This run uses the ASAP7 PDK with modified .lib files. The gates' delay, capacitance and power values were changed, so the results differ from those of the original ASAP7. The other PDK files (.lef, .gds, wire RC) are unchanged.

### src/rtl/score_disp_pkg.sv
`default_nettype none
// ============================================================================
//  Module   : score_disp_pkg
//  Purpose  : Shared constants for the score display scanner: active-low
//             7-segment patterns (gfedcba), default digit count and the
//             "all off" values driven on the anode/segment pins.
//  Ports    : none (package)
//  Revision : 1.0  initial release
// ============================================================================
package score_disp_pkg;

  localparam int DEFAULT_DIGITS = 4;

  // Active-low segment patterns, bit order {g,f,e,d,c,b,a}
  localparam logic [6:0] SEG_0     = 7'h40;
  localparam logic [6:0] SEG_1     = 7'h79;
  localparam logic [6:0] SEG_2     = 7'h24;
  localparam logic [6:0] SEG_3     = 7'h30;
  localparam logic [6:0] SEG_4     = 7'h19;
  localparam logic [6:0] SEG_5     = 7'h12;
  localparam logic [6:0] SEG_6     = 7'h02;
  localparam logic [6:0] SEG_7     = 7'h78;
  localparam logic [6:0] SEG_8     = 7'h00;
  localparam logic [6:0] SEG_9     = 7'h10;
  localparam logic [6:0] SEG_E     = 7'h06;
  localparam logic [6:0] SEG_BLANK = 7'h7F;

  // Pin values with everything switched off (active-low outputs)
  localparam logic [7:0] SEG_OFF    = 8'hFF;
  localparam logic       AN_OFF_BIT = 1'b1;

endpackage : score_disp_pkg
`default_nettype wire

### src/rtl/bcd_to_seg.sv
`default_nettype none
// ============================================================================
//  Module   : bcd_to_seg
//  Purpose  : Combinational BCD to active-low 7-segment encoder. Codes 10..15
//             display 'E'; the blank flag overrides the code.
//  Ports    : i_bcd   [3:0]  BCD digit
//             i_blank        1 = drive all segments off
//             o_seg   [6:0]  active-low pattern {g,f,e,d,c,b,a}
//  Revision : 1.0  initial release
// ============================================================================
module bcd_to_seg
  import score_disp_pkg::*;
(
  input  logic [3:0] i_bcd,
  input  logic       i_blank,
  output logic [6:0] o_seg
);

  always_comb begin
    o_seg = SEG_E;
    if (i_blank) begin
      o_seg = SEG_BLANK;
    end else begin
      case (i_bcd)
        4'd0:    o_seg = SEG_0;
        4'd1:    o_seg = SEG_1;
        4'd2:    o_seg = SEG_2;
        4'd3:    o_seg = SEG_3;
        4'd4:    o_seg = SEG_4;
        4'd5:    o_seg = SEG_5;
        4'd6:    o_seg = SEG_6;
        4'd7:    o_seg = SEG_7;
        4'd8:    o_seg = SEG_8;
        4'd9:    o_seg = SEG_9;
        default: o_seg = SEG_E;
      endcase
    end
  end

endmodule : bcd_to_seg
`default_nettype wire

### src/rtl/score_display_scan.sv
`default_nettype none
// ============================================================================
//  Module   : score_display_scan
//  Purpose  : Time-multiplexed common-anode 7-segment driver for a packed BCD
//             score. The score is snapshotted once per scan frame, leading
//             zeros can be blanked, non-BCD nibbles show 'E', and the display
//             blinks for BLINK_FRAMES frames after the score changes.
//  Ports    : clk                      system clock
//             rst                      asynchronous active-high reset
//             bcd_in      [4*DIGITS-1:0] packed BCD, digit 0 = LS nibble
//             display_en               0 = all anodes off (scan keeps running)
//             blank_en                 1 = leading-zero blanking
//             an          [DIGITS-1:0] anode enables, active-low
//             seg         [7:0]        {dp,g,f,e,d,c,b,a}, active-low
//             frame_pulse              one-cycle pulse at snapshot
//  Revision : 1.0  initial release
// ============================================================================
module score_display_scan
  import score_disp_pkg::*;
#(
  parameter int DIGITS       = DEFAULT_DIGITS,
  parameter int SCAN_DIV     = 50000,
  parameter int BLINK_FRAMES = 6
)(
  input  logic                  clk,
  input  logic                  rst,
  input  logic [4*DIGITS-1:0]   bcd_in,
  input  logic                  display_en,
  input  logic                  blank_en,
  output logic [DIGITS-1:0]     an,
  output logic [7:0]            seg,
  output logic                  frame_pulse
);

  localparam int c_PRESC_W = (SCAN_DIV > 1) ? $clog2(SCAN_DIV) : 1;
  localparam int c_IDX_W   = (DIGITS > 1) ? $clog2(DIGITS) : 1;
  localparam int c_BLINK_W = $clog2(BLINK_FRAMES + 1);

  localparam logic [c_PRESC_W-1:0] c_PRESC_LAST = c_PRESC_W'(SCAN_DIV - 1);
  localparam logic [c_IDX_W-1:0]   c_IDX_LAST   = c_IDX_W'(DIGITS - 1);
  localparam logic [c_BLINK_W-1:0] c_BLINK_LOAD = c_BLINK_W'(BLINK_FRAMES);
  localparam logic [DIGITS-1:0]    c_AN_ONE     = DIGITS'(1);
  localparam logic [DIGITS-1:0]    c_AN_OFF     = {DIGITS{AN_OFF_BIT}};

  logic [c_PRESC_W-1:0] r_presc;
  logic [c_IDX_W-1:0]   r_idx;
  logic [4*DIGITS-1:0]  r_shadow;
  logic [c_BLINK_W-1:0] r_blink_cnt;
  logic                 r_frame_pulse;
  logic [DIGITS-1:0]    r_an;
  logic [7:0]           r_seg;

  logic                 w_tick;
  logic                 w_frame_end;
  logic                 w_dark;
  logic [DIGITS-1:0]    w_zero_from;
  logic                 w_run;
  logic [3:0]           w_cur_digit;
  logic                 w_cur_blank;
  logic [6:0]           w_seg7;

  assign w_tick      = (r_presc == c_PRESC_LAST);
  assign w_frame_end = w_tick && (r_idx == c_IDX_LAST);
  // Odd blink counts are the dark frames; the count is loaded even so the
  // first frame after a change is lit and the final (zero) frame stays lit.
  assign w_dark      = !display_en || r_blink_cnt[0];

  // w_zero_from[i]: shadow digits i..DIGITS-1 are all zero. Built from the
  // most significant digit downwards as a running AND.
  always_comb begin
    w_zero_from = '0;
    w_run       = 1'b1;
    for (int i = DIGITS - 1; i >= 0; i--) begin
      w_run          = w_run & (r_shadow[4*i +: 4] == 4'd0);
      w_zero_from[i] = w_run;
    end
  end

  // Select the digit for the current scan slot; digit 0 is never blanked.
  always_comb begin
    w_cur_digit = 4'd0;
    w_cur_blank = 1'b0;
    for (int i = 0; i < DIGITS; i++) begin
      if (r_idx == c_IDX_W'(i)) begin
        w_cur_digit = r_shadow[4*i +: 4];
        w_cur_blank = blank_en && (i != 0) && w_zero_from[i];
      end
    end
  end

  bcd_to_seg u_bcd_to_seg (
    .i_bcd   (w_cur_digit),
    .i_blank (w_cur_blank),
    .o_seg   (w_seg7)
  );

  // Scan timing: prescaler, digit index, snapshot and blink counter
  always_ff @(posedge clk or posedge rst) begin
    if (rst) begin
      r_presc       <= '0;
      r_idx         <= '0;
      r_shadow      <= '0;
      r_blink_cnt   <= '0;
      r_frame_pulse <= 1'b0;
    end else begin
      r_presc       <= w_tick ? '0 : r_presc + 1'b1;
      r_frame_pulse <= w_frame_end;
      if (w_tick) begin
        r_idx <= (r_idx == c_IDX_LAST) ? '0 : r_idx + 1'b1;
      end
      if (w_frame_end) begin
        r_shadow <= bcd_in;
        // A fresh change restarts the blink even if one is in progress
        if (bcd_in != r_shadow) begin
          r_blink_cnt <= c_BLINK_LOAD;
        end else if (r_blink_cnt != '0) begin
          r_blink_cnt <= r_blink_cnt - 1'b1;
        end
      end
    end
  end

  // Registered pin drivers, one cycle behind idx/shadow
  always_ff @(posedge clk or posedge rst) begin
    if (rst) begin
      r_an  <= c_AN_OFF;
      r_seg <= SEG_OFF;
    end else begin
      r_an  <= w_dark ? c_AN_OFF : ~(c_AN_ONE << r_idx);
      r_seg <= {1'b1, (w_dark ? SEG_BLANK : w_seg7)};
    end
  end

  assign an          = r_an;
  assign seg         = r_seg;
  assign frame_pulse = r_frame_pulse;

endmodule : score_display_scan
`default_nettype wire

### config.mk
export PLATFORM = asap7
export DESIGN_NAME = score_display_scan
export DESIGN_NICKNAME = d
export VERILOG_FILES = /design/src/rtl/score_disp_pkg.sv /design/src/rtl/bcd_to_seg.sv /design/src/rtl/score_display_scan.sv
export SDC_FILE = /design/constraint.sdc
export NUM_CORES = 1
export LEC_CHECK = 0
export BC_NLDM_LIB_FILES = /design/modified/asap7sc7p5t_AO_RVT_FF_nldm_211120.lib /design/modified/asap7sc7p5t_INVBUF_RVT_FF_nldm_220122.lib /design/modified/asap7sc7p5t_OA_RVT_FF_nldm_211120.lib /design/modified/asap7sc7p5t_SIMPLE_RVT_FF_nldm_211120.lib /design/modified/asap7sc7p5t_SEQ_RVT_FF_nldm_220123.lib
export BUFFER_PORTS_ARGS = -buffer_cell BUFx2_ASAP7_75t_R
export CAP_MARGIN = 20
export CORE_ASPECT_RATIO = 0.75
export CORE_MARGIN = 2
export CORE_UTILIZATION = 45
export CORNER = BC
export CTS_CLUSTER_DIAMETER = 15
export DETAILED_ROUTE_END_ITERATION = 8
export GPL_ROUTABILITY_DRIVEN = 0
export GPL_TIMING_DRIVEN = 0
export PLACE_DENSITY = 0.71
export SETUP_SLACK_MARGIN = 2.0
export SLEW_MARGIN = 40
export SYNTH_ARGS = -nofsm -noshare
export SYNTH_HDL_FRONTEND = slang
export SYNTH_HIERARCHICAL = 1
export SYNTH_MINIMUM_KEEP_SIZE = 0
export SYNTH_SLANG_ARGS = --single-unit
### constraint.sdc
# times in ps, capacitances in fF
create_clock -name clk -period 390 [get_ports clk]
set_clock_uncertainty 10 [all_clocks]
set_input_delay 0 -clock clk [delete_from_list [all_inputs] [get_ports clk]]
set_output_delay 0 -clock clk [all_outputs]
set_load 1 [all_outputs]
### asap7_excerpts/config.mk
# Excerpt of asap7/config.mk
# A value set with ?= is a default, which the design's own settings replace.
export DONT_USE_CELLS          = *x1p*_ASAP7* *xp*_ASAP7*
export DONT_USE_CELLS          += SDF* ICG*
export MIN_ROUTING_LAYER       ?= M2
export MIN_CLK_ROUTING_LAYER   ?= M4
export MAX_ROUTING_LAYER       ?= M7
### asap7_excerpts/tech.lef
# Excerpt of asap7/lef/asap7_tech_1x_201209.lef
LAYER M1
  TYPE ROUTING ;
  DIRECTION VERTICAL ;
  PITCH 0.036 ;
  WIDTH 0.018 ;
END M1
LAYER M2
  TYPE ROUTING ;
  DIRECTION HORIZONTAL ;
  WIDTH 0.018 ;
  PITCH 0.045 0.036 ;
END M2
LAYER M3
  TYPE ROUTING ;
  DIRECTION VERTICAL ;
  PITCH 0.036 ;
  WIDTH 0.018 ;
END M3
LAYER M4
  TYPE ROUTING ;
  DIRECTION HORIZONTAL ;
  PITCH 0.048 ;
  WIDTH 0.024 ;
END M4
LAYER M5
  TYPE ROUTING ;
  DIRECTION VERTICAL ;
  PITCH 0.048 ;
  WIDTH 0.024 ;
END M5
LAYER M6
  TYPE ROUTING ;
  DIRECTION HORIZONTAL ;
  PITCH 0.064 ;
  WIDTH 0.032 ;
END M6
LAYER M7
  TYPE ROUTING ;
  DIRECTION VERTICAL ;
  PITCH 0.064 ;
  WIDTH 0.032 ;
  TYPE ROUTING ;
  DIRECTION VERTICAL ;
END M7
# Excerpt of asap7/lef/asap7sc7p5t_28_R_1x_220121a.lef
SITE asap7sc7p5t
  CLASS CORE ;
  SIZE 0.054 BY 0.270 ;
END asap7sc7p5t
### asap7_excerpts/setRC.tcl
# Excerpt of asap7/setRC.tcl
# Resistance in kohm and capacitance in fF, per um of wire. Final timing uses extracted values instead.
set_layer_rc -layer M2 -resistance 4.62311E-02 -capacitance 1.84542E-01
set_layer_rc -layer M3 -resistance 3.63251E-02 -capacitance 1.53955E-01
set_layer_rc -layer M4 -resistance 2.03083E-02 -capacitance 1.89434E-01
set_layer_rc -layer M5 -resistance 1.93005E-02 -capacitance 1.71593E-01
set_layer_rc -layer M6 -resistance 1.18619E-02 -capacitance 1.76146E-01
set_layer_rc -layer M7 -resistance 1.25311E-02 -capacitance 1.47030E-01
set_wire_rc -signal -resistance 3.23151E-02 -capacitance 1.73323E-01
set_wire_rc -clock -resistance 5.13971E-02 -capacitance 1.44549E-01
### asap7_excerpts/modified/cells.lib
/* modified .lib: these are not the original PDK's values */
/* An excerpt, not the whole library; the values are the modified ones that the flow read. It holds,
   for a selection of cell families, the type with the most instances after synthesis of run 1. It
   also covers part of the worst setup path after layout of run 1. Delay tables are given for some
   arcs of that path, cut to the rows and columns near its slews and loads. Where several tables fit
   an arc's edges, the slowest sets its delay; tables that set no delay on this path are left out.
   The other tables are samples, cut to their first index points. All files have the units and
   conditions of the first. Other cells, attributes and tables are omitted. */
/* /design/modified/asap7sc7p5t_AO_RVT_FF_nldm_211120.lib (modified) */
library (asap7sc7p5t_AO_RVT_FF_nldm_211120) {
  delay_model : table_lookup;
  capacitive_load_unit (1,ff);
  leakage_power_unit : "1pW";
  time_unit : "1ps";
  voltage_unit : "1V";
  nom_voltage : 0.77;
  lu_table_template (delay_template_7x7_x1) {
    variable_1 : input_net_transition;
    variable_2 : total_output_net_capacitance;
  }
  cell (AO21x1_ASAP7_75t_R) {
    area : 0.08748;
    leakage_power () {
      value : 104.159;
    }
    pin (Y) {
      direction : output;
      function : "(A1 * A2) + (B)";
      max_capacitance : 46.08;
    }
    pin (A1) {
      direction : input;
      capacitance : 0.564207;
    }
    pin (A2) {
      direction : input;
      capacitance : 0.577097;
    }
    pin (B) {
      direction : input;
      capacitance : 0.577361;
    }
  }
  cell (AO21x2_ASAP7_75t_R) {
    area : 0.10206;
    pin (Y) {
      direction : output;
      function : "(A1 * A2) + (B)";
      max_capacitance : 92.16;
      timing () {
        related_pin : "B";
        timing_sense : positive_unate;
        timing_type : combinational;
        when : "(!A1 * A2)";
        cell_fall (delay_template_7x7_x1) {
          index_1 ("10, 20");
          index_2 ("1.44, 2.88");
          values ( \
            "27.0277, 30.5166", \
            "30.1769, 33.6417" \
          );
        }
      }
    }
    pin (A1) {
      direction : input;
      capacitance : 0.563868;
    }
    pin (A2) {
      direction : input;
      capacitance : 0.578358;
    }
    pin (B) {
      direction : input;
      capacitance : 0.578588;
    }
  }
}
/* /design/modified/asap7sc7p5t_INVBUF_RVT_FF_nldm_220122.lib (modified) */
library (asap7sc7p5t_INVBUF_RVT_FF_nldm_211120) {
  lu_table_template (delay_template_7x7_x1) {
    variable_1 : input_net_transition;
    variable_2 : total_output_net_capacitance;
  }
  cell (BUFx2_ASAP7_75t_R) {
    area : 0.0729;
    leakage_power () {
      value : 93.9369;
    }
    pin (Y) {
      direction : output;
      function : "A";
      max_capacitance : 92.16;
    }
    pin (A) {
      direction : input;
      capacitance : 0.467404;
    }
  }
  cell (BUFx3_ASAP7_75t_R) {
    area : 0.08748;
    pin (Y) {
      direction : output;
      function : "A";
      max_capacitance : 92.16;
      timing () {
        related_pin : "A";
        timing_sense : positive_unate;
        timing_type : combinational;
        cell_fall (delay_template_7x7_x1) {
          index_1 ("10, 20");
          index_2 ("5.76, 11.52");
          values ( \
            "19.3781, 24.5137", \
            "22.6797, 27.829" \
          );
        }
      }
    }
    pin (A) {
      direction : input;
      capacitance : 0.561746;
    }
  }
  cell (INVx1_ASAP7_75t_R) {
    area : 0.04374;
    leakage_power () {
      value : 21.2005;
    }
    pin (Y) {
      direction : output;
      function : "!A";
      max_capacitance : 46.08;
      timing () {
        related_pin : "A";
        timing_sense : negative_unate;
        timing_type : combinational;
        cell_rise (delay_template_7x7_x1) {
          index_1 ("5, 10, 20");
          index_2 ("0.72, 1.44");
          values ( \
            "5.0451, 6.96343", \
            "6.48081, 8.59696", \
            "8.51261, 11.3235" \
          );
        }
      }
    }
    pin (A) {
      direction : input;
      capacitance : 0.690553;
    }
  }
}
/* /design/modified/asap7sc7p5t_OA_RVT_FF_nldm_211120.lib (modified) */
library (asap7sc7p5t_OA_RVT_FF_nldm_211120) {
  lu_table_template (delay_template_7x7_x1) {
    variable_1 : input_net_transition;
    variable_2 : total_output_net_capacitance;
  }
  cell (OA211x2_ASAP7_75t_R) {
    area : 0.11664;
    pin (Y) {
      direction : output;
      function : "(A1 * B * C) + (A2 * B * C)";
      max_capacitance : 92.16;
      timing () {
        related_pin : "A2";
        timing_sense : positive_unate;
        timing_type : combinational;
        cell_fall (delay_template_7x7_x1) {
          index_1 ("20, 40");
          index_2 ("1.44, 2.88");
          values ( \
            "31.6739, 34.9897", \
            "38.3832, 41.6719" \
          );
        }
      }
    }
    pin (A1) {
      direction : input;
      capacitance : 0.514108;
    }
    pin (A2) {
      direction : input;
      capacitance : 0.541898;
    }
    pin (B) {
      direction : input;
      capacitance : 0.415166;
    }
    pin (C) {
      direction : input;
      capacitance : 0.424898;
    }
  }
  cell (OA21x2_ASAP7_75t_R) {
    area : 0.10206;
    leakage_power () {
      value : 107.738;
    }
    pin (Y) {
      direction : output;
      function : "(A1 * B) + (A2 * B)";
      max_capacitance : 92.16;
    }
    pin (A1) {
      direction : input;
      capacitance : 0.587439;
    }
    pin (A2) {
      direction : input;
      capacitance : 0.616065;
    }
    pin (B) {
      direction : input;
      capacitance : 0.604505;
    }
  }
}
/* /design/modified/asap7sc7p5t_SIMPLE_RVT_FF_nldm_211120.lib (modified) */
library (asap7sc7p5t_SIMPLE_RVT_FF_nldm_250407) {
  lu_table_template (delay_template_7x7) {
    variable_1 : input_net_transition;
    variable_2 : total_output_net_capacitance;
  }
  power_lut_template (power_template_7x7) {
    variable_1 : input_transition_time;
    variable_2 : total_output_net_capacitance;
  }
  cell (AND4x1_ASAP7_75t_R) {
    area : 0.10206;
    cell_leakage_power : 42.5943;
    leakage_power () {
      value : 42.5943;
    }
    pin (Y) {
      direction : output;
      function : "(A * B * C * D)";
      max_capacitance : 46.08;
      timing () {
        related_pin : "A";
        timing_sense : positive_unate;
        timing_type : combinational;
        cell_rise (delay_template_7x7) {
          index_1 ("5, 10");
          index_2 ("0.72, 1.44, 2.88");
          values ( \
            "32.739, 37.7017, 46.0324", \
            "34.7301, 39.6905, 48.0004" \
          );
        }
      }
    }
    pin (A) {
      direction : input;
      capacitance : 0.5458;
    }
    pin (B) {
      direction : input;
      capacitance : 0.509503;
    }
    pin (C) {
      direction : input;
      capacitance : 0.508052;
    }
    pin (D) {
      direction : input;
      capacitance : 0.522946;
    }
  }
  cell (MAJx2_ASAP7_75t_R) {
    area : 0.13122;
    cell_leakage_power : 88.6966;
    leakage_power () {
      value : 88.6966;
    }
    pin (Y) {
      direction : output;
      function : "(A * B) + (A * C) + (B * C)";
      max_capacitance : 92.16;
      timing () {
        related_pin : "A";
        timing_sense : positive_unate;
        timing_type : combinational;
        cell_rise (delay_template_7x7) {
          index_1 ("5, 10, 20");
          index_2 ("1.44, 2.88, 5.76");
          values ( \
            "27.6306, 31.9054, 39.2184", \
            "30.032, 34.3002, 41.5953", \
            "34.7823, 39.0378, 46.316" \
          );
        }
      }
    }
    pin (A) {
      direction : input;
      capacitance : 0.59408;
    }
    pin (B) {
      direction : input;
      capacitance : 1.12563;
    }
    pin (C) {
      direction : input;
      capacitance : 0.969354;
    }
  }
  cell (NAND2x1_ASAP7_75t_R) {
    area : 0.08748;
    cell_leakage_power : 105.153;
    leakage_power () {
      value : 105.153;
    }
    pin (Y) {
      direction : output;
      function : "(!A) + (!B)";
      max_capacitance : 46.08;
      timing () {
        related_pin : "A";
        timing_sense : negative_unate;
        timing_type : combinational;
        cell_rise (delay_template_7x7) {
          index_1 ("5, 10, 20");
          index_2 ("0.72, 1.44, 2.88");
          values ( \
            "8.91818, 11.2208, 15.6967", \
            "10.8031, 13.1194, 17.6258", \
            "14.1384, 16.8945, 21.5786" \
          );
        }
      }
      internal_power () {
        related_pin : "B";
        rise_power (power_template_7x7) {
          index_1 ("5, 10, 20");
          index_2 ("0.72, 1.44");
          values ( \
            "0.243452, 0.266172", \
            "0.222043, 0.241755", \
            "0.214474, 0.226266" \
          );
        }
      }
    }
    pin (A) {
      direction : input;
      capacitance : 0.820025;
    }
    pin (B) {
      direction : input;
      capacitance : 0.821218;
    }
  }
  cell (NOR2x1_ASAP7_75t_R) {
    area : 0.08748;
    cell_leakage_power : 48.1665;
    leakage_power () {
      value : 48.1665;
    }
    pin (Y) {
      direction : output;
      function : "(!A * !B)";
      max_capacitance : 46.08;
      timing () {
        related_pin : "A";
        timing_sense : negative_unate;
        timing_type : combinational;
        cell_rise (delay_template_7x7) {
          index_1 ("5, 10, 20");
          index_2 ("0.72, 1.44, 2.88");
          values ( \
            "11.0517, 14.1287, 20.1469", \
            "13.0369, 16.2121, 22.2603", \
            "15.5943, 19.3801, 26.1007" \
          );
        }
      }
    }
    pin (A) {
      direction : input;
      capacitance : 0.882446;
    }
    pin (B) {
      direction : input;
      capacitance : 0.894394;
    }
  }
  cell (OR2x2_ASAP7_75t_R) {
    area : 0.08748;
    cell_leakage_power : 123.887;
    leakage_power () {
      value : 123.887;
    }
    pin (Y) {
      direction : output;
      function : "(A) + (B)";
      max_capacitance : 92.16;
    }
    pin (A) {
      direction : input;
      capacitance : 0.390401;
    }
    pin (B) {
      direction : input;
      capacitance : 0.388989;
    }
  }
  cell (OR5x1_ASAP7_75t_R) {
    area : 0.11664;
    pin (Y) {
      direction : output;
      function : "(A) + (B) + (C) + (D) + (E)";
      max_capacitance : 46.08;
      timing () {
        related_pin : "D";
        timing_sense : positive_unate;
        timing_type : combinational;
        cell_fall (delay_template_7x7) {
          index_1 ("10, 20");
          index_2 ("2.88, 5.76");
          values ( \
            "68.4576, 82.9138", \
            "71.2631, 85.722" \
          );
        }
      }
    }
    pin (A) {
      direction : input;
      capacitance : 0.385791;
    }
    pin (B) {
      direction : input;
      capacitance : 0.355285;
    }
    pin (C) {
      direction : input;
      capacitance : 0.353922;
    }
    pin (D) {
      direction : input;
      capacitance : 0.354198;
    }
    pin (E) {
      direction : input;
      capacitance : 0.381921;
    }
  }
  cell (TIEHIx1_ASAP7_75t_R) {
    area : 0.04374;
    cell_leakage_power : 1.1243;
    leakage_power () {
      value : 1.1243;
    }
    pin (H) {
      direction : output;
      function : "1";
    }
  }
  cell (XOR2x2_ASAP7_75t_R) {
    area : 0.16038;
    cell_leakage_power : 126.176;
    leakage_power () {
      value : 126.176;
    }
    pin (Y) {
      direction : output;
      function : "(A * !B) + (!A * B)";
      max_capacitance : 92.16;
      timing () {
        related_pin : "A";
        timing_sense : non_unate;
        timing_type : combinational;
        cell_rise (delay_template_7x7) {
          index_1 ("5, 10");
          index_2 ("1.44, 2.88, 5.76");
          values ( \
            "21.1238, 23.4879, 27.5124", \
            "22.4656, 24.8335, 28.8571" \
          );
        }
      }
      internal_power () {
        related_pin : "B";
        rise_power (power_template_7x7) {
          index_1 ("5, 10");
          index_2 ("1.44, 2.88");
          values ( \
            "1.47022, 1.48558", \
            "1.4563, 1.47476" \
          );
        }
      }
    }
    pin (A) {
      direction : input;
      capacitance : 0.906202;
    }
    pin (B) {
      direction : input;
      capacitance : 0.984383;
    }
  }
}
/* /design/modified/asap7sc7p5t_SEQ_RVT_FF_nldm_220123.lib (modified) */
library (asap7sc7p5t_SEQ_RVT_FF_nldm_220123) {
  lu_table_template (delay_template_7x7) {
    variable_1 : input_net_transition;
    variable_2 : total_output_net_capacitance;
  }
  power_lut_template (passive_power_template_7x1) {
    variable_1 : input_transition_time;
  }
  cell (DFFASRHQNx1_ASAP7_75t_R) {
    area : 0.37908;
    leakage_power () {
      value : 177.324;
    }
    pin (QN) {
      direction : output;
      function : "IQN";
      max_capacitance : 46.08;
      timing () {
        related_pin : "CLK";
        timing_sense : non_unate;
        timing_type : rising_edge;
        cell_fall (delay_template_7x7) {
          index_1 ("5, 10, 20, 40");
          index_2 ("2.88, 5.76, 11.52");
          values ( \
            "68.2646, 82.3293, 105.012", \
            "70.51, 84.5704, 107.252", \
            "74.6047, 88.6658, 111.343", \
            "80.6456, 94.7181, 117.409" \
          );
        }
      }
    }
    pin (CLK) {
      direction : input;
      capacitance : 0.467931;
      internal_power () {
        when : "(!D * !RESETN * !SETN * !QN)";
        rise_power (passive_power_template_7x1) {
          index_1 ("5, 10");
          values ( \
            "0.20739, 0.204389" \
          );
        }
      }
    }
    pin (D) {
      direction : input;
      capacitance : 0.579789;
    }
    pin (RESETN) {
      direction : input;
      capacitance : 0.746705;
    }
    pin (SETN) {
      direction : input;
      capacitance : 1.08295;
    }
    ff (IQN,IQNN) {
      clear : "!SETN";
      clocked_on : "CLK";
      next_state : "!D";
      preset : "!RESETN";
    }
  }
}
(results with the modified .lib)
# [Word-level counts from Yosys, hierarchy flattened]
# Memories as Yosys holds them, arrays and structs flattened.
# Cells that the tools add are included.
# Widths: inputs -> output; s select.
[word_totals] wordCells=47 out_inout_bits=13 in_bits=20 rom_bits=112 mem_count=1 register_bits=49
[mem_list] memory="(no name shown)" depth=16 width=7 rd=1 rd_clocked_by_memory_dff=0 write_ports=0 line="bcd_to_seg.sv:24" source="case (i_bcd)"
[classes] bitwise_logic=3 n_eq_ne=5 n_shift=1 n_reduce_logical=13 n_addsub=3 mux=14
[op_table] operator="$mux 4" n=5
[op_table] operator="$add 16x1->16 const B" n=1
[op_table] operator="$eq 16x16->1 const B" n=1
[op_table] operator="$mux 16" n=1
[op_table] operator="$ne 16x16->1" n=1
[op_table] operator="$mux 7" n=2
[op_table] operator="$logic_not 4->1" n=3
[op_table] operator="$mux 3" n=2
[op_table] operator="$eq 2x2->1 const B" n=2
[op_table] operator="$logic_and 1x1->1" n=4
[op_table] operator="$not 4->4" n=1
[op_table] operator="$shl 1x2->4 const A" n=1
[op_table] operator="$mux 1" n=3
[op_table] operator="$reduce_bool 3->1" n=1
[op_table] operator="$sub 3x1->3 const B" n=1
[op_table] operator="$add 2x1->2 const B" n=1
[op_table] operator="$and 1x1->1" n=2
[op_table] operator="$eq 2x1->1 const B" n=1
[op_table] operator="$logic_not 2->1" n=1
[op_table] operator="$mux 2" n=1
[op_table] operator="$reduce_and 2->1" n=1
[op_table] operator="$reduce_bool 2->1" n=1
[op_table] operator="$logic_not 1->1" n=1
[op_table] operator="$logic_or 1x1->1" n=1

# [Logic depth before layout (Yosys ltp)]
# Gate-level depths: netlist of run 1.
[logic_depth] ltp_word=9 mapped_depth=11

# [Hierarchy]
# Netlist of run 1, hierarchy kept.
[by_module_without_submodules] mod="score_display_scan" area_per_inst_um2=37.558 cells_each=250 instances=1
[by_module_without_submodules] mod="bcd_to_seg" area_per_inst_um2=2.872 cells_each=28 instances=1

# [Least setup slack after synthesis of run 1]
# Ideal clock, no wire load.
[synth_path] path_kind="register -> register" start="register r_presc[0]" end="register r_presc[15]" path_buffers=1 path_slack_ps=38.2 path_stages_with_launch=7 period_less_slack_ps=351.8 arrival_time_ps=333.1 path_cell_list="DFFASRHQNx1 OR4x1 BUFx3 OR5x1 OR4x1 OA211x2 AO21x2"
[synth_between] elab_chain_len=2 elab_cells_between_ends=3
[synth_lines] item="start, declared" line="score_display_scan.sv:45" source="logic [c_PRESC_W-1:0] r_presc;"
[synth_lines] item="start signal, assigned" line="score_display_scan.sv:106" source="r_presc <= w_tick ? '0 : r_presc + 1'b1;"
[synth_lines] item="$add 16x1->16 / $eq 16x16->1 (equally long branches)" line="score_display_scan.sv:106, score_display_scan.sv:62"
[synth_lines] item="$mux 16 (*)" line="score_display_scan.sv:106"
# Mark *: on every way between the ends. The rest lies on a longest branch, timed or not.
# A chain may end at the register's enable or synchronous reset.

# [Worst setup path in the final report of run 1]
# Ends and elaborated chain as after synthesis.

# [The excerpt's cells in the synthesized netlist of run 1]
[synth_cell_usage] cell="DFFASRHQNx1" n=49 area_um2=18.575
[synth_cell_usage] cell="INVx1" n=37 area_um2=1.618
[synth_cell_usage] cell="NAND2x1" n=23 area_um2=2.012
[synth_cell_usage] cell="XOR2x2" n=20 area_um2=3.208
[synth_cell_usage] cell="BUFx2" n=19 area_um2=1.385
[synth_cell_usage] cell="OA21x2" n=16 area_um2=1.633
[synth_cell_usage] cell="AO21x1" n=16 area_um2=1.400
[synth_cell_usage] cell="OR2x2" n=14 area_um2=1.225
[synth_cell_usage] cell="AND4x1" n=7 area_um2=0.714
[synth_cell_usage] cell="OA211x2" n=6 area_um2=0.700
[synth_cell_usage] cell="NOR2x1" n=6 area_um2=0.525
[synth_cell_usage] cell="AO21x2" n=3 area_um2=0.306
[synth_cell_usage] cell="OR5x1" n=2 area_um2=0.233
[synth_cell_usage] cell="MAJx2" n=1 area_um2=0.131
[synth_cell_usage] cell="BUFx3" n=1 area_um2=0.087
[synth_cell_usage] cell="TIEHIx1" n=1 area_um2=0.044
[synth_cell_usage] cell="types not in the excerpt (13)" n=57 area_um2=6.634
[synth_cell_usage] cell="total" n=278 area_um2=40.430

# [Worst setup path after layout of run 1, arc by arc]
# With extracted wires. A load is pins plus wire; the timer also models wire resistance, so a delay can differ from the table's value at that load.
[layout_launch] path_kind="register -> register" launch_clk_at_ps=44.1
[layout_arcs] cell="DFFASRHQNx1" pins="CLK->QN" edges="rise->fall" wire_delay_in_ps=0.0 input_slew_ps=19.0 fanout=5 load_cap_fF=4.13 cell_delay_ps=80.0 t_out_ps=124.1
[layout_arcs] cell="OR4x1" pins="A->Y" edges="fall->fall" wire_delay_in_ps=0.6 input_slew_ps=50.3 fanout=1 load_cap_fF=0.61 cell_delay_ps=54.0 t_out_ps=178.7
[layout_arcs] cell="BUFx3" pins="A->Y" edges="fall->fall" wire_delay_in_ps=0.0 input_slew_ps=16.8 fanout=9 load_cap_fF=6.82 cell_delay_ps=22.1 t_out_ps=200.8
[layout_arcs] cell="OR5x1" pins="D->Y" edges="fall->fall" wire_delay_in_ps=1.2 input_slew_ps=17.0 fanout=5 load_cap_fF=3.82 cell_delay_ps=74.9 t_out_ps=276.9
[layout_arcs] cell="OR4x1" pins="D->Y" edges="fall->fall" wire_delay_in_ps=0.5 input_slew_ps=49.1 fanout=3 load_cap_fF=2.62 cell_delay_ps=64.2 t_out_ps=341.6
[layout_arcs] cell="OA211x2" pins="A2->Y" edges="fall->fall" wire_delay_in_ps=0.3 input_slew_ps=35.1 fanout=1 load_cap_fF=0.72 cell_delay_ps=35.1 t_out_ps=377.0
[layout_arcs] cell="AO21x2" pins="B->Y" edges="fall->fall" wire_delay_in_ps=0.1 input_slew_ps=11.1 fanout=1 load_cap_fF=0.98 cell_delay_ps=26.2 t_out_ps=403.2
[layout_path_end] arrival_time_ps=403.4 required_time_ps=420.2 path_slack_ps=16.8

(results with the modified .lib)
==> results.txt, run 1 <==
The run finished with clean final reports. The clock tree synthesis step divided the H-tree into 2 levels. The pre-CTS setup slack is 22.0 ps. The share of the clock period used by the worst path is 0.957. For this run, the share of the core covered by cells in the final layout is 0.618.

The wire length on M2 is 314 microns. The routed wire length came out at ~740 microns. Walking the worst path, the cells encountered are OR4x1 > BUFx3 > OR5x1 > OR4x1 > OA211x2 > AO21x2. By area, the combinational part of the netlist is dominated by simple AND/OR/NAND/NOR gates. Including well taps, the total number of placed cells is 416. The maximum vdd ir drop is between 0.003 and 0.004 V. The area share of and/or/nand/nor cells after synthesis is 0.198. The adder-cell area share of the yosys netlist came out at 0.00325. For the worst-skew pair, the clock arrives at the later sink with an insertion delay of 46 ps.

The final-layout setup total negative slack is 0 ps. The largest net degree at the start of global routing came out at 39. The data arrival at the endpoint of the critical path came out at 403 ps. The total of flip-flops plus latches after synthesis came out at 49. The total of warnings raised by yosys came out at 33. The number of pins exceeding their max-slew limit in the final report is 0.

The clock-pin transition on the worst setup and hold timing paths came out at 24 ps. The worst hold path belongs to the class primary input to register. Measured along the x axis, the die boundary spans roughly 15 microns. For this run, design rule violations remaining after detail routing come to 0. The HPWL reported at the end of detailed placement came out at between 500 and 600 microns. The count of nets left with antenna violations once routing finished came out at 0. Of the cells placed in the final design, the portion with a size suffix greater than 1 is 0.485. The placement row count is 29. The via count normalized by instance count is 5.79.

The analysis attributes to cell leakage a power of 29.9 nW. The count of endpoints failing hold in the final timing report is 0. Each instance of the synthesized netlist takes up on average 0.145 sq um. After synthesis the cells add up to 40.4 sq um. The filler cells instantiated in the layout total 437. 0 antenna diodes ended up in the layout.

The number of global-route vias before repair was 2684. STA classifies the critical path startpoint as a register. The critical path is of the register to register type.

Compared with the post-synthesis result, the final layout area differs by 29.8%. The number of nets in the layout came out at 457. The gate count of the mapped netlist came out at between 200 and 300. The power density of the placed cells is 3720 nW/um^2. The global-route wire length before repair is about 1200 microns. The quantity of I/O buffers inserted on ports came out at 31. The initial core utilization is 0.476.

The clock period minus final worst setup slack is 373 ps. For the pin with the worst max-slew slack, the measured transition is 136 ps. By area the synthesized netlist is led by DFFASRHQNx1 (46%), XOR2x2 (7.9%), NAND2x1 (5.0%).

For the worst setup path, the data required time is between 400 and 500 ps. The type of element capturing the critical path is a register. The overall routing resource usage came out at 0.0502. Setup slack closes at 16.8 ps. The number of cells in the finished layout apart from fillers is between 400 and 500.

For this run, the slowest stage of the critical path takes 80 ps. TritonCTS built the clock tree. The total number of clock tree sinks came out at 49. The root buffer cell chosen for the clock tree is BUFx4. By instance count, the cell type seen most on the critical path is OR4x1. The number of detailed-routing iterations run before antenna repair is 3. The global-route congestion overflow total came out at 0. The cell at the slowest stage of the critical path is DFFASRHQNx1. The xor-xnor portion of the synthesized cell area came out at 0.115. Setup repair after global routing left no endpoint under its margin. The largest driver fanout on the critical path came out at 9.

Final hold analysis gives a worst-case slack of 4.49 ps. The post-synthesis cell type count is 29. The area of the core came out at 85.0 sq um. The I/O pin count came out at 33. The top cell type's share of synthesized area is 0.459. The wire length on M4 came out at 59 microns. For this run, the register share of the synthesized area comes to 0.459.

Setup violations remaining at the end of the flow were counted as 0. Measured along the y axis, the die boundary spans 12.2 microns. The first routing iteration left 56 violations.

The overall via count from detail_route is 2865. The max-cap violation count came out at 0. The count of instances resized after the clock tree is built came out at 0. The remaining max-slew budget at the tightest pin came out at 0.575.

Timing would allow up to around 2700 MHz. The area fraction in compound gates after synthesis was 0.136. Summed over all instances, the cell type with the most area after synthesis is DFFASRHQNx1. The clock buffer count from CTS is 5.

The overall die area is 182 sq um. The highest routing layer actually used is M5. Dividing the detail-routed wire length by the instance count gives 1.50 microns. The total length of routed M3 wires is 355 microns. The number of buffers between clock root and the deepest sink came out at 2.
[kinds of logic (layout without fill, tap and decap cells)]
kind of cell / Yosys count / after routing
simple gates: 85 / 85
buf+inv: 60 / 170
compound gates: 53 / 53
flops: 49 / 49
xor+xnor: 29 / 29
fa+ha+maj: 1 / 1
other cells: 1 / 50
[cells in the final DEF (no fill, tap or decap), types with 6 or more instances in the layout]
master       netlist  routed
AO21x1            16      16
AND2x2             7       7
TIEHIx1            1      50
AND4x1             7       7
NAND2x1           23      23
BUFx2             19     123
OA21x2            16      16
NOR2x1             6       6
INVx1             37      36
OR2x2             14      14
XOR2x2            20      20
OAI21x1            9       9
XNOR2x2            9       9
OR4x1              9       9
DFFASRHQNx1       49      49
OA211x2            6       6
[where the power goes]
part           leakage [nW]  switching (W)  internal, W
Sequential             4.93    0.000000387    0.0000748
Combinational          24.5      0.0000155    0.0000189
Clock                 0.552      0.0000516    0.0000339
Total                  29.9      0.0000675     0.000128
[worst max-delay path, delay by kind of cell, from the launching register on]
| family | cells | cell delay [ps] |
|---|---|---|
| AOI/OAI and AO/OA | 2 | 61 |
| buffers and inverters | 1 | 22 |
| and+or+nand+nor | 3 | 193 |
| DFF | 1 | 80 |
[cell type report]
cell class,instances,area [sq um],area share
Sequential cell,49,18.6,0.354
Multi-Input combinational cell,168,18.3,0.348
Timing Repair Buffer,103,7.51,0.143
Tie cell,50,2.19,0.0417
Buffer,23,1.91,0.0364
Tap cell,58,1.69,0.0322
Inverter,37,1.63,0.0311
Clock buffer,7,0.700,0.0133
[synthesized netlist by cell type]
library cell and n:
DFFASRHQNx1 49, INVx1 37, NAND2x1 23, XOR2x2 20, BUFx2 19, AO21x1 16
OA21x2 16, OR2x2 14, OAI21x1 9, OR4x1 9, XNOR2x2 9, AND2x2 7
AND4x1 7, NOR2x1 6, OA211x2 6, AND3x1 5, AND5x1 5, OR3x1 5
AO21x2 3, BUFx6f 3, OR5x1 2, AO221x2 1, AO22x1 1, AOI21x1 1
BUFx3 1, MAJx2 1, NAND3x1 1, NOR2x2 1, TIEHIx1 1
[what timing repair did]
item                      in CTS  in global routing
hold buffers                  72                  0
setup buffers                  0                  0
hold endpoints to repair      74                  0
[registers in the layout (all words and copies together) (netlist names)]
signal,count
r_presc,16
r_blink_cnt,3
seg,7
an,4
r_idx,2
r_shadow,16
frame_pulse,1
[final timing paths]
check	from	endpoint	slack, ps	depth (start not counted)
max in group asynchronous	rst	r_presc[12]$_DFF_PP0_	277	8
hold / removal	bcd_in[7]	r_shadow[7]$_DFFE_PP0P_	4	6
min in group asynchronous	rst	seg[2]$_DFF_PP1_	8	7
setup reg to reg	r_presc[0]$_DFF_PP0_	r_presc[15]$_DFF_PP0_	17	6
setup / recovery	r_presc[0]$_DFF_PP0_	r_presc[15]$_DFF_PP0_	17	6
hold reg to reg	r_presc[0]$_DFF_PP0_	r_presc[0]$_DFF_PP0_	50	0
[layer usage]
metal	track usage	vias up
M1	-	1166
M2	0.116	1555
M3	0.0992	133
M4	0.0189	11
M5	0.00909	0
M6	0	0
M7	0	-
[through the flow]
stage,power (W),cell area [sq um]
2_1_floorplan,0.0000940,42.6
3_3_place_gp,0.000101,46.5
3_5_place_dp,0.000102,46.5
4_1_cts,0.000196,52.5
5_1_grt,0.000204,52.5
6_report,0.000195,52.5
No activity file was read; power rests on OpenSTA's default activity.
==> run 2, diff against run 1 <==
- CAP_MARGIN: 20 -> default
- GPL_TIMING_DRIVEN: 0 -> default
- clock period: 390 -> 385 ps (I/O delays scaled with it)
(results with the modified .lib)
==> results.txt, run 2 (same netlist as run 1, synthesis figures left out) <==
The slew of the pin with the lowest slew margin came to 84.0 ps (-51.9 ps). In this design, the critical path's most frequently occurring cell is BUFx3. The die extent in y is 12.2 microns (unchanged). The sum of buffers and inverters on the critical path is 3 (+2). The achievable frequency is 2830 MHz (+5.5%). The count of instances resized after the clock tree is built is 0 (unchanged). The power density of the placed cells is 3820 nW/um^2 (+2.8%). The maximum vdd ir drop was 0.00224 V (-42%).

The share of the clock period used by the worst path came out at 0.918 (-0.0385). The number of global-route vias before repair came to 2606 (-2.9%). The number of nets with antenna violations after routing came out at 0 (unchanged). The critical path's largest stage delay is 80 ps (about the same).

The antenna diode count is 0 (unchanged). The data arrival at the endpoint of the critical path came to 372 ps (-32 ps). The type of element capturing the critical path is a register. Setup repair after global routing left no endpoint under its margin. The global-route congestion overflow total is 0 (unchanged). The combined flip-flop and latch cell area came out at 18.6 sq um (unchanged). The final-layout setup total negative slack came to 0 ps (unchanged). The largest driver fanout on the critical path is 34 (+25). The max-cap violation count came out at 0 (unchanged). The number of nets in the layout came to 443 (-3.1%). The count of endpoints failing hold in the final timing report is 0 (unchanged). Broken down by cell family, the worst path's largest delay share belongs to simple AND/OR/NAND/NOR gates.

The initial core utilization is 0.476 (unchanged). TritonCTS built the clock tree. The worst path required time is 403 ps (-17 ps). The buffer count from post-CTS setup fixing came out at 0 (unchanged). The total power draw is 0.000197 W (+1.0%). The clock period minus final worst setup slack was 354 ps (-19.6 ps). The setup-violating endpoint count in the final report came out at 0 (unchanged).

The number of detailed-routing iterations run before antenna repair is 3 (unchanged). The hold-fix buffer count after cts is 68 (-5.6%). The static leakage came out at 28.9 nW (-3.6%). The clock buffer count from CTS is 5 (unchanged). In the layout the commonest cells are BUFx2 (103), TIEHIx1 (50), DFFASRHQNx1 (49), INVx1 (37), NAND2x1 (23). The largest net degree at the start of global routing is 35 (-10%). The area added between synthesis and finish came out at 27.6%.

The flow ran to the end, and the final reports show no timing, DRC or antenna violations. The share of cells above drive strength 1 came out at 0.467 (-0.0181). Traced cell by cell, the critical path runs through OR4x1 > BUFx3 > OR5x1 > BUFx3 > NAND2x1 > OA21x2 > BUFx2. The number of buffers between clock root and the deepest sink was 2 (unchanged). The final routed DRC violation total came out at 0 (unchanged). The area of the multi-input gates is 18.3 sq um (unchanged). The overall routing resource usage was 0.0494 (-0.000813). The worst setup path is launched from a register.

The overall die width is 14.9 microns (unchanged). The overall die area came out at 182 sq um (unchanged). The area of the core came out at 85.0 sq um (unchanged). The quantity of I/O buffers inserted on ports is 31 (unchanged). The remaining max-slew budget at the tightest pin came out at 0.737 (+0.162). The number of pins exceeding their max-slew limit in the final report came out at 0 (unchanged). The filler cell count is 452 (+3.4%). The overall via count from detail_route came to 2868 (+0.10%). The worst hold path belongs to the class primary input to register. The insertion delay of the later-clocked pin in the worst-skew pair is 45 ps (about the same). The clock root buffer is BUFx4. The violation count after the first detailed-routing iteration was 75 (+34%). The I/O pin count is 33 (unchanged). The via count normalized by instance count came to 5.95 (+2.8%).

The share of the core filled with cells in the final layout is 0.607 (-0.0105). The global-route wire length before repair came to 1230 microns (-1.4%). The library cell used most frequently in the layout, excluding fill and tap cells, is BUFx2. The placement row count came out at 29 (unchanged). The total number of clock tree sinks is 49 (unchanged). The critical path is of the register to register type. The number of levels in the clock H-tree was 2 (unchanged). The routed wire length came to 725 microns (-2.4%). The clock-pin transition on the worst setup and hold timing paths is 20 ps (-4 ps). The slowest stage of the critical path belongs to the cell DFFASRHQNx1. The HPWL reported at the end of detailed placement is 522 microns (-0.51%). The routed wirelength normalized by instance count is 1.50 microns (+0.21%).

The register-to-register setup slack came to 31 ps (+15 ps).
[run 2: changes by cell type in the layout (fill, tap and decap cells not counted), sizes merged]
cell,delta
BUF,-15
INV,+2
[run 2: final timing paths]
path / cells past startpoint / from / to
max reg2reg: 7 / r_presc[0]$_DFF_PP0_ / r_shadow[8]$_DFFE_PP0P_
min: 5 / display_en / an[0]$_DFF_PP1_
max: 7 / r_presc[0]$_DFF_PP0_ / r_shadow[8]$_DFFE_PP0P_
max in group asynchronous: 9 / rst / r_presc[6]$_DFF_PP0_
min in group asynchronous: 7 / rst / seg[6]$_DFF_PP1_
min reg2reg: 1 / r_blink_cnt[2]$_DFFE_PP0P_ / r_blink_cnt[2]$_DFFE_PP0P_
[run 2: worst min-delay path, delay by kind of cell]
kind,cells,cell delay [ps]
AND/OR/NAND/NOR,1,36
buffers and inverters,4,42
[run 2: metal layers]
metal	global-route usage	routed length, microns	up-vias
M1	-	-	1139
M2	0.119	310	1563
M3	0.0895	329	149
M4	0.0201	68	17
M5	0.0129	17	0
M6	0	0	0
M7	0	0	-
[run 2: report_power, final]
group,internal [W],switching [W]
Combinational,0.0000194,0.0000157
Sequential,0.0000757,0.000000394
Clock,0.0000303,0.0000556
[run 2: area by class of cell]
class                           count  area share
Tie cell                           50      0.0424
Timing Repair Buffer              112       0.166
Clock inverter                      2     0.00226
Clock buffer                        6      0.0113
Tap cell                           58      0.0328
Inverter                           37      0.0314
Sequential cell                    49       0.360
Multi-Input combinational cell    168       0.354
[run 2: through the flow]
stage / instances / cell area [sq um] / hold slack, ps / setup WS, ps
2_1_floorplan: 327 / 42.6 / -6.71 / 33.2
3_3_place_gp: 401 / 45.3 / 7.51 / 53.9
3_5_place_dp: 401 / 45.3 / 7.64 / 46.1
4_1_cts: 477 / 51.0 / 1.84 / 42.3
5_1_grt: 482 / 51.6 / 4.02 / 25.5
6_report: 482 / 51.6 / 3.43 / 31.4
==> run 3, diff against run 2 <==
- CORE_UTILIZATION: 45 -> 30
- PLACE_DENSITY: 0.71 -> 0.54
(results with the modified .lib)
==> results.txt, run 3 (same netlist as run 1, synthesis figures left out) <==
The flow ran to the end, and the final reports show no timing, DRC or antenna violations. The static leakage is 28.9 nW (+0.17%). The launching instance or port of the critical path is r_presc[0]$_DFF_PP0_. The wire length on M2 is 378 microns (+22%). The overall routing resource usage came to 0.0387 (-0.0107). The number of global-route vias before repair came out at 2537 (-2.6%).

Leaving out fill and tap cells, the most frequent cell in the layout is BUFx2. The overall die area is 245 sq um (+34%). The most common cell type on the critical path is BUFx3.

The final-layout setup total negative slack is 0 ps (unchanged). The share of cells above drive strength 1 came out at 0.467 (unchanged). In this run the critical register-to-register path is launched from r_presc[0]$_DFF_PP0_. The achievable frequency is 2840 MHz (+0.32%). The area added between synthesis and finish is 28.7%. The worst setup path is launched from a register. The share of the clock period used by the worst path came out at 0.916 (-0.00292). The buffer count from post-CTS setup fixing came out at 0 (unchanged).

The slowest stage of the critical path belongs to the cell DFFASRHQNx1. The remaining max-slew budget at the tightest pin is 0.766 (+0.0282). The area of the core is 130 sq um (+53%). The routed wirelength normalized by instance count came out at 1.52 microns (+1.1%).

The sum of buffers and inverters on the critical path is 3 (unchanged). The number of nets with antenna violations after routing is 0 (unchanged). The via count normalized by instance count is 5.58 (-6.1%). The overall via count from detail_route came out at 2770 (-3.4%).

The overall die width is 17.4 microns (+16%). The final-layout worst hold slack came out at 2.08 ps (-1.35 ps). The worst path required time came to 404 ps (about the same).

In the layout the commonest cells are BUFx2 (102), TIEHIx1 (50), DFFASRHQNx1 (49), INVx1 (37), NAND2x1 (23). The largest net degree at the start of global routing came to 33 (-5.7%). The global-route congestion overflow total came out at 0 (unchanged).

The signal on the critical path passes through OR4x1 > BUFx3 > OR5x1 > BUFx3 > NAND2x1 > OA21x2 > BUFx2. The number of detailed-routing iterations run before antenna repair came out at 3 (unchanged). TritonCTS built the clock tree.

The filler cell count is 657 (+45%). The slew of the pin with the lowest slew margin came out at 75.0 ps (-9.04 ps). The clock-pin transition on the worst setup and hold timing paths came to 21 ps (about the same).

The critical path's largest stage delay came out at 80 ps (about the same). The insertion delay of the later-clocked pin in the worst-skew pair was 46 ps (about the same). The count of endpoints failing hold in the final timing report is 0 (unchanged). The worst setup path is captured at a register. The wire length on M4 is 54 microns (-21%). The clock period minus final worst setup slack is 352 ps (-1.13 ps). The final routed DRC violation total came out at 0 (unchanged).

The quantity of I/O buffers inserted on ports is 31 (unchanged). The number of pins exceeding their max-slew limit in the final report came out at 0 (unchanged). The I/O pin count was 33 (unchanged).

The HPWL reported at the end of detailed placement is 573 microns (+9.7%). The number of nets in the layout came out at 443 (unchanged). The clock root buffer is BUFx4. The die extent in y came out at 14.1 microns (+15%).

The data arrival at the endpoint of the critical path came out at 371 ps (about the same). The initial core utilization came to 0.312 (-0.164). Setup repair after global routing left no endpoint under its margin. On the critical path the largest part of the delay comes from simple AND/OR/NAND/NOR gates.

The power density of the placed cells came to 3950 nW/um^2 (+3.4%). The setup-violating endpoint count in the final report is 0 (unchanged). The placement row count is 36 (+24%). The global-route wire length before repair was 1250 microns (+1.5%). The type of the setup path with the least slack is register to register.

The largest driver fanout on the critical path came out at 32 (-5.9%). The antenna diode count was 0 (unchanged). The maximum vdd ir drop was 0.00163 V (-27%). The worst hold path belongs to the class primary input to asynchronous set/reset pin. The number of buffers between clock root and the deepest sink is 2 (unchanged). The number of levels in the clock H-tree came out at 2 (unchanged). The clock buffer count from CTS came out at 5 (unchanged). The violation count after the first detailed-routing iteration came out at 83 (+11%). The routed wire length is 754 microns (+4.0%). The total length of routed M3 wires came out at 307 microns (-6.7%). The total number of clock tree sinks is 49 (unchanged).

The max-cap violation count came out at 0 (unchanged).
[run 3: final timing paths]
kind	to	slack [ps]	depth (start not counted)
setup reg to reg	r_shadow[5]$_DFFE_PP0P_	33	7
hold / removal	seg[3]$_DFF_PP1_	2	7
max in group asynchronous	r_idx[1]$_DFFE_PP0P_	288	9
min in group clk	an[0]$_DFF_PP1_	5	5
setup / recovery	r_shadow[5]$_DFFE_PP0P_	33	7
hold reg to reg	r_presc[0]$_DFF_PP0_	49	0
[run 3: area by class of cell]
cell class                 instances  area (sq um)  area share
tie                               50          2.19      0.0420
clock buffer                       7         0.744      0.0143
inverter                          37          1.62      0.0311
tap                               72          2.10      0.0403
clock inverter                     1        0.0583     0.00112
timing repair buffer             112          8.49       0.163
multi-input combinational        168          18.3       0.351
sequential                        49          18.6       0.357
[run 3: tightest hold or removal path, delay by kind of cell]
family / cells / cell delay [ps]
buffers and inverters: 7 / 89
[run 3: metal layers]
metal	global-route usage	part of all wire
M7	0	0
M6	0	0
M5	0.00835	0.017
M4	0.0156	0.072
M3	0.0619	0.41
M2	0.105	0.50
[run 3: repair_timing]
action	4_1_cts	5_1_grt
hold buffers	71	0
endpoints found under the hold margin	56	0
resized for setup	0	0
endpoints found under the setup margin	0	0
[run 3: metrics by stage]
stage	setup slack, ps	utilization	instance area (sq um)	power, W	std cells
2_1_floorplan	33.2	-	42.6	0.0000952	327
3_3_place_gp	48.4	0.353	45.7	0.000102	415
3_5_place_dp	48.4	0.355	46.1	0.000103	417
4_1_cts	35.2	0.401	52.1	0.000208	496
5_1_grt	21.4	0.401	52.1	0.000216	496
6_report	32.5	0.401	52.1	0.000206	496
[run 3: power breakdown]
group / switching (W) / internal (W)
sequential: 0.000000386 / 0.0000757
clock: 0.0000572 / 0.0000373
combinational: 0.0000157 / 0.0000192
